[src/rtl/cello_logic_pkg.sv]
// rtl/cello_logic_pkg.sv - shared types and helpers for the reconfigurable gate generators
package cello_logic_pkg;

  typedef enum logic [1:0] {
    RUN,
    LOAD,
    COMMIT
  } cfg_state_t;

  localparam logic [7:0] TT_DEFAULT_3 = 8'h40;

  function automatic int tt_width(input int n);
    return 1 << n;
  endfunction

endpackage

[src/rtl/input_settle_filter.sv]
// rtl/input_settle_filter.sv - registers an input word and counts cycles it has been stable
module input_settle_filter #(
  parameter int W      = 3,
  parameter int SETTLE = 4
) (
  input  logic                             clk,
  input  logic                             rst,
  input  logic [W-1:0]                     in,
  output logic [W-1:0]                     in_q,
  output logic [$clog2(SETTLE+1)-1:0]      stable_cnt,
  output logic                             settled,
  output logic                             dropped
);

  localparam int            CW      = $clog2(SETTLE + 1);
  localparam logic [CW-1:0] CNT_MAX = CW'(SETTLE);

  logic [W-1:0]  sample_q, sample_d;
  logic [CW-1:0] cnt_q, cnt_d;

  always_comb begin
    sample_d = in;
    dropped  = (in != sample_q);
    cnt_d    = cnt_q;
    if (dropped) begin
      cnt_d = '0;
    end else if (cnt_q != CNT_MAX) begin
      cnt_d = cnt_q + CW'(1);
    end
  end

  always_ff @(posedge clk or posedge rst) begin
    if (rst) begin
      sample_q <= '0;
      cnt_q    <= '0;
    end else begin
      sample_q <= sample_d;
      cnt_q    <= cnt_d;
    end
  end

  assign in_q       = sample_q;
  assign stable_cnt = cnt_q;
  assign settled    = (cnt_q == CNT_MAX);

endmodule

[src/rtl/truth_table_eval.sv]
// rtl/truth_table_eval.sv - N-input truth-table gate with serial table reload and settle-filtered output
module truth_table_eval
  import cello_logic_pkg::*;
#(
  parameter int                          N_IN    = 3,
  parameter int                          SETTLE  = 4,
  parameter logic [tt_width(N_IN)-1:0]   TT_INIT = TT_DEFAULT_3,
  parameter int                          CNT_W   = 8
) (
  input  logic              clk,
  input  logic              rst,
  input  logic [N_IN-1:0]   in,
  input  logic              cfg_valid,
  input  logic              cfg_bit,
  output logic              cfg_ready,
  input  logic              cfg_abort,
  output logic              cfg_done,
  output logic              out,
  output logic              out_valid,
  output logic [CNT_W-1:0]  out_toggles
);

  localparam int              TT_W       = tt_width(N_IN);
  localparam int              SC_W       = $clog2(SETTLE + 1);
  localparam logic [SC_W-1:0] SETTLE_PRE = SC_W'(SETTLE - 1);
  localparam logic [N_IN-1:0] LAST_BIT   = N_IN'(TT_W - 1);

  logic [N_IN-1:0] in_q;
  logic [SC_W-1:0] stable_cnt;
  logic            settled;
  logic            dropped;
  logic            settle_now;

  input_settle_filter #(
    .W      (N_IN),
    .SETTLE (SETTLE)
  ) u_filter (
    .clk        (clk),
    .rst        (rst),
    .in         (in),
    .in_q       (in_q),
    .stable_cnt (stable_cnt),
    .settled    (settled),
    .dropped    (dropped)
  );

  cfg_state_t       state_q, state_d;
  logic [TT_W-1:0]  tt_q, tt_d;
  logic [TT_W-1:0]  shadow_q, shadow_d;
  logic [N_IN-1:0]  bit_cnt_q, bit_cnt_d;
  logic             cfg_ready_q, cfg_ready_d;
  logic             cfg_done_q, cfg_done_d;
  logic             out_q, out_d;
  logic             out_valid_q, out_valid_d;
  logic [CNT_W-1:0] toggles_q, toggles_d;
  logic             accept;

  // Config loader: abort in LOAD outranks a simultaneous bit.
  always_comb begin
    state_d    = state_q;
    tt_d       = tt_q;
    shadow_d   = shadow_q;
    bit_cnt_d  = bit_cnt_q;
    cfg_done_d = 1'b0;
    accept     = cfg_valid && cfg_ready_q;
    case (state_q)
      RUN: begin
        if (accept) begin
          shadow_d    = '0;
          shadow_d[0] = cfg_bit;
          bit_cnt_d   = N_IN'(1);
          state_d     = LOAD;
        end
      end
      LOAD: begin
        if (cfg_abort) begin
          shadow_d  = '0;
          bit_cnt_d = '0;
          state_d   = RUN;
        end else if (accept) begin
          shadow_d[bit_cnt_q] = cfg_bit;
          bit_cnt_d           = bit_cnt_q + N_IN'(1);
          if (bit_cnt_q == LAST_BIT) begin
            state_d    = COMMIT;
            cfg_done_d = 1'b1;
          end
        end
      end
      COMMIT: begin
        tt_d      = shadow_q;
        bit_cnt_d = '0;
        state_d   = RUN;
      end
      default: state_d = RUN;
    endcase
    cfg_ready_d = (state_d != COMMIT);
  end

  // Once settled, out tracks the live table so a commit lands one edge later.
  always_comb begin
    settle_now  = !dropped && (settled || stable_cnt == SETTLE_PRE);
    out_d       = out_q;
    out_valid_d = out_valid_q;
    if (dropped) begin
      out_valid_d = 1'b0;
    end else if (settle_now) begin
      out_d       = tt_q[in_q];
      out_valid_d = 1'b1;
    end
    toggles_d = toggles_q;
    if (out_d != out_q && toggles_q != '1) begin
      toggles_d = toggles_q + CNT_W'(1);
    end
  end

  always_ff @(posedge clk or posedge rst) begin
    if (rst) begin
      state_q     <= RUN;
      tt_q        <= TT_INIT;
      shadow_q    <= '0;
      bit_cnt_q   <= '0;
      cfg_ready_q <= 1'b1;
      cfg_done_q  <= 1'b0;
      out_q       <= 1'b0;
      out_valid_q <= 1'b0;
      toggles_q   <= '0;
    end else begin
      state_q     <= state_d;
      tt_q        <= tt_d;
      shadow_q    <= shadow_d;
      bit_cnt_q   <= bit_cnt_d;
      cfg_ready_q <= cfg_ready_d;
      cfg_done_q  <= cfg_done_d;
      out_q       <= out_d;
      out_valid_q <= out_valid_d;
      toggles_q   <= toggles_d;
    end
  end

  assign cfg_ready   = cfg_ready_q;
  assign cfg_done    = cfg_done_q;
  assign out         = out_q;
  assign out_valid   = out_valid_q;
  assign out_toggles = toggles_q;

endmodule

[config.mk]
export PLATFORM = asap7
export DESIGN_NAME = truth_table_eval
export DESIGN_NICKNAME = d
export VERILOG_FILES = /design/src/rtl/cello_logic_pkg.sv /design/src/rtl/input_settle_filter.sv /design/src/rtl/truth_table_eval.sv
export SDC_FILE = /design/constraint.sdc
export NUM_CORES = 1
export LEC_CHECK = 0
export ABC_AREA = 1
export CORE_ASPECT_RATIO = 0.5
export CORE_UTILIZATION = 45
export CORNER = BC
export DETAILED_ROUTE_END_ITERATION = 8
export DONT_BUFFER_PORTS = 1
export HOLD_SLACK_MARGIN = 15.0
export PLACE_DENSITY_LB_ADDON = 0.2
export SKIP_LAST_GASP = 1
export SLEW_MARGIN = 40
export SYNTH_ARGS = -nofsm -noshare
export SYNTH_HDL_FRONTEND = slang
export SYNTH_HIERARCHICAL = 1
export SYNTH_MINIMUM_KEEP_SIZE = 0
export SYNTH_SLANG_ARGS = --single-unit
[constraint.sdc]
# times in ps, capacitances in fF
create_clock -name clk -period 212 [get_ports clk]
set_clock_uncertainty 15 [all_clocks]
set_input_delay 10.6 -clock clk [delete_from_list [all_inputs] [get_ports clk]]
set_output_delay 10.6 -clock clk [all_outputs]
set_load 0.5 [all_outputs]
==> impl_metrics.env <==
export IMPL_viasPerCell=5.98
export IMPL_clock_tree_buffer_depth=2
export IMPL_grt_pass1_wl_um=1080
export IMPL_r2r_start="u_filter/in_q[0]$_DFF_PP0_"
export IMPL_cts_htree_levels=2
export IMPL_cts_buffers=5
export IMPL_synth_seq_cells=38
export IMPL_r2r_slack_ps=-10
export IMPL_r2r_worst_path_cells=12
export IMPL_fp_row_count=22
export IMPL_dr_pass1_iters=2
export IMPL_core_area_um2=74.4
export IMPL_critPathArrivalTime_ps=236
export IMPL_hpwl_um=453
export IMPL_grt_max_degree=14
export IMPL_failed_checks="negative setup slack"
export IMPL_diodes=0
export IMPL_synthArstFlopShare_pct=100
export IMPL_cts_tree="built"
export IMPL_path_depth=12
export IMPL_fin_ws_ps=-10.2
export IMPL_fin_cells=405
export IMPL_syn_area_um2=35.6
export IMPL_power_uw=788
export IMPL_max_freq_mhz=4500
export IMPL_maxSlewHeadroom_pct=78.0
export IMPL_crit_path_end_kind="register"
export IMPL_die_area_um2=121
export IMPL_ios=20
export IMPL_path_max_fanout=7
export IMPL_crit_start="u_filter/in_q[0]$_DFF_PP0_"
export IMPL_final_nets=368
export IMPL_clk_latency_ps=42
export IMPL_cts_sinks=38
export IMPL_path_class="register to register"
export IMPL_crit_required_ps=226
export IMPL_crit_family="buffers and inverters"
export IMPL_synth_distinct_cells=32
export IMPL_hold_viol=0
export IMPL_grt_pass1_vias=2435
export IMPL_startpoint_type="register"
export IMPL_clk_pin_slew_ps=17
export IMPL_drv_cap=0
export IMPL_synth_cells=251
export IMPL_cp_slowest_stage_delay_ps=52
export IMPL_mostFrequentLayoutCell="BUFx2"
export IMPL_path_buf_inv=5
export IMPL_ant_nets=0
export IMPL_synth_area_per_cell_um2=0.142
export IMPL_synthToLayoutAreaGrowth_pct=25.2
export IMPL_fillers=362
export IMPL_pre_cts_slack_ps=-11.3
export IMPL_p_leak_uw=0.0233
export IMPL_endpoint="out_toggles[0]$_DFFE_PP0P_"
export IMPL_portBuffers=0
export IMPL_reg2reg_to="out_toggles[0]$_DFFE_PP0P_"
export IMPL_status="finished, violations left"
export IMPL_fp_dieW_um=14.6
export IMPL_ys_warn_count=33
export IMPL_synth_top_area_cell="DFFASRHQNx1"
export IMPL_initial_core_util_pct=47.8
export IMPL_layout_min_cycle_time_ps=222
export IMPL_wl_um=607
export IMPL_hold_class="register to register"
export IMPL_numPlacedInstances=342
export IMPL_power_density_nw_per_um2=17700
export IMPL_drv_slew=0
export IMPL_drive_gt1_share_pct=37.1
export IMPL_gr_total_overflow=0
export IMPL_tightest_slew_ps=70.5
export IMPL_cts_root_buffer="BUFx4"
export IMPL_grt_usage_pct=7.04
export IMPL_yosysSeqAreaShare_pct=40.5
export IMPL_post_route_period_util_pct=105
export IMPL_peakVddDrop_v=0.00668
export IMPL_vias=2423
export IMPL_yosys_top_cells_area="DFFASRHQNx1 (40%), OAI21x1 (8.5%), NOR2x1 (5.7%)"
export IMPL_globalplace_congestion=0.505
export IMPL_final_cell_mix="BUFx2 (53), DFFASRHQNx1 (38), TIEHIx1 (38)"
export IMPL_die_y_um=8.29
export IMPL_setup_viol=8
export IMPL_slowest_stage="DFFASRHQNx1"
export IMPL_post_drt_wl_per_cell_um=1.50
export IMPL_drc=0
export IMPL_drtIter0Drc=44
export IMPL_worstPathCellList="INVx3, INVx8, NAND2x2, NAND2x2, INVx3, OAI21x1, NAND2x1, OAI21x1, BUFx6f, INVx8, OAI21x1, NAND2x2"
export IMPL_rsz0062_at_grt="true"
export IMPL_synth_ff_type="DFFASRHQNx1"
export IMPL_netlist_area_leader_share_pct=40.5
-- metal layers --
metal	vias up	routed length, µm	global-route usage, %
M1	968	-	-
M2	1336	237	15.6
M3	101	302	14.5
M4	18	49	2.30
M5	0	18	1.90
M6	0	0	0
M7	-	0	0
-- worst min path at each step --
stage / from / endpoint / slack [ps] / cells after the start
floorplan: in[0] / u_filter/in_q[0]$_DFF_PP0_ / -14 / 0
global placement: in[2] / u_filter/in_q[2]$_DFF_PP0_ / -14 / 0
detailed placement: in[0] / u_filter/in_q[0]$_DFF_PP0_ / -14 / 0
CTS: cfg_valid / cfg_done$_DFF_PP0_ / 23 / 7
global route: cfg_bit / shadow_q[4]$_DFFE_PP0P_ / 24 / 7
finish: out_valid$_DFFE_PP0P_ / out_valid$_DFFE_PP0P_ / 23 / 1
-- through the flow --
step	TNS, ps	utilization [%]	instance area [µm²]	hold slack [ps]
after global routing	-137	59.9	44.5	23.7
after CTS	-66.7	59.5	44.3	22.6
after global placement	-49.7	52.8	39.3	-14.3
after floorplan	0	-	37.2	-14.4
final	-72.1	59.9	44.5	23.1
after detailed placement	-76.5	52.8	39.3	-14.3
-- registers in the layout, summed over array words and instances, names as in the netlist --
name and cells:
bit_cnt_q 3, cfg_done 1, cfg_ready 1, u_filter/in_q 3
tt_q 8, out 1, shadow_q 8, state_q 1
out_valid 1, out_toggles 8, u_filter/stable_cnt 3
-- Yosys cell counts (all sizes together) (2+ instances only) --
library cell and instances:
OAI22 4, OR3 3, INV 48, AND3 8, XOR2 10, AO22 2
OAI21 26, OA21 6, BUF 11, AND2 4, DFFASRHQN 38, NAND3 10
AO21 15, AOI21 11, NOR2 25, TIEHI 2, NAND2 23
-- what timing repair did --
action	in CTS	in global routing
hold buffers	51	0
resized for setup	1	1
pin swaps	4	2
gates cloned	1	0
hold endpoints to repair	60	0
setup endpoints to repair	8	8
setup buffers	2	1
-- area by class of cell --
| class | instances | area [µm²] | area share, % |
|---|---|---|---|
| Timing Repair Buffer | 77 | 6.15 | 13.8 |
| Tie cell | 38 | 1.66 | 3.73 |
| Sequential cell | 38 | 14.4 | 32.3 |
| Multi-Input combinational cell | 152 | 17.6 | 39.4 |
| Inverter | 48 | 2.48 | 5.56 |
| Tap cell | 44 | 1.28 | 2.88 |
| Clock buffer | 8 | 0.991 | 2.23 |
-- worst register-to-register path, stage delays in order (launching register included) --
cell and delay, ps:
DFFASRHQNx1 52, INVx3 23, INVx8 11, NAND2x2 10
NAND2x2 10, INVx3 8, OAI21x1 7, NAND2x1 12
OAI21x1 11, BUFx6f 20, INVx8 10, OAI21x1 11
NAND2x2 10
-- cells by family (layout without fill, tap and decap cells) --
logic type	Yosys count	in the layout	share of synthesized area (%)
xor+xnor	11	11	4.96
flops	38	38	40.5
other cells	2	38	0.246
simple gates	76	76	23.7
buf+inv	59	133	10.2
compound gates	65	65	20.3
-- power by group --
group / switching (µW) / internal (µW)
clock network: 91.0 / 115
registers: 41.0 / 227
logic: 170 / 144
total: 302 / 486
(Power assumes the default switching activity.)
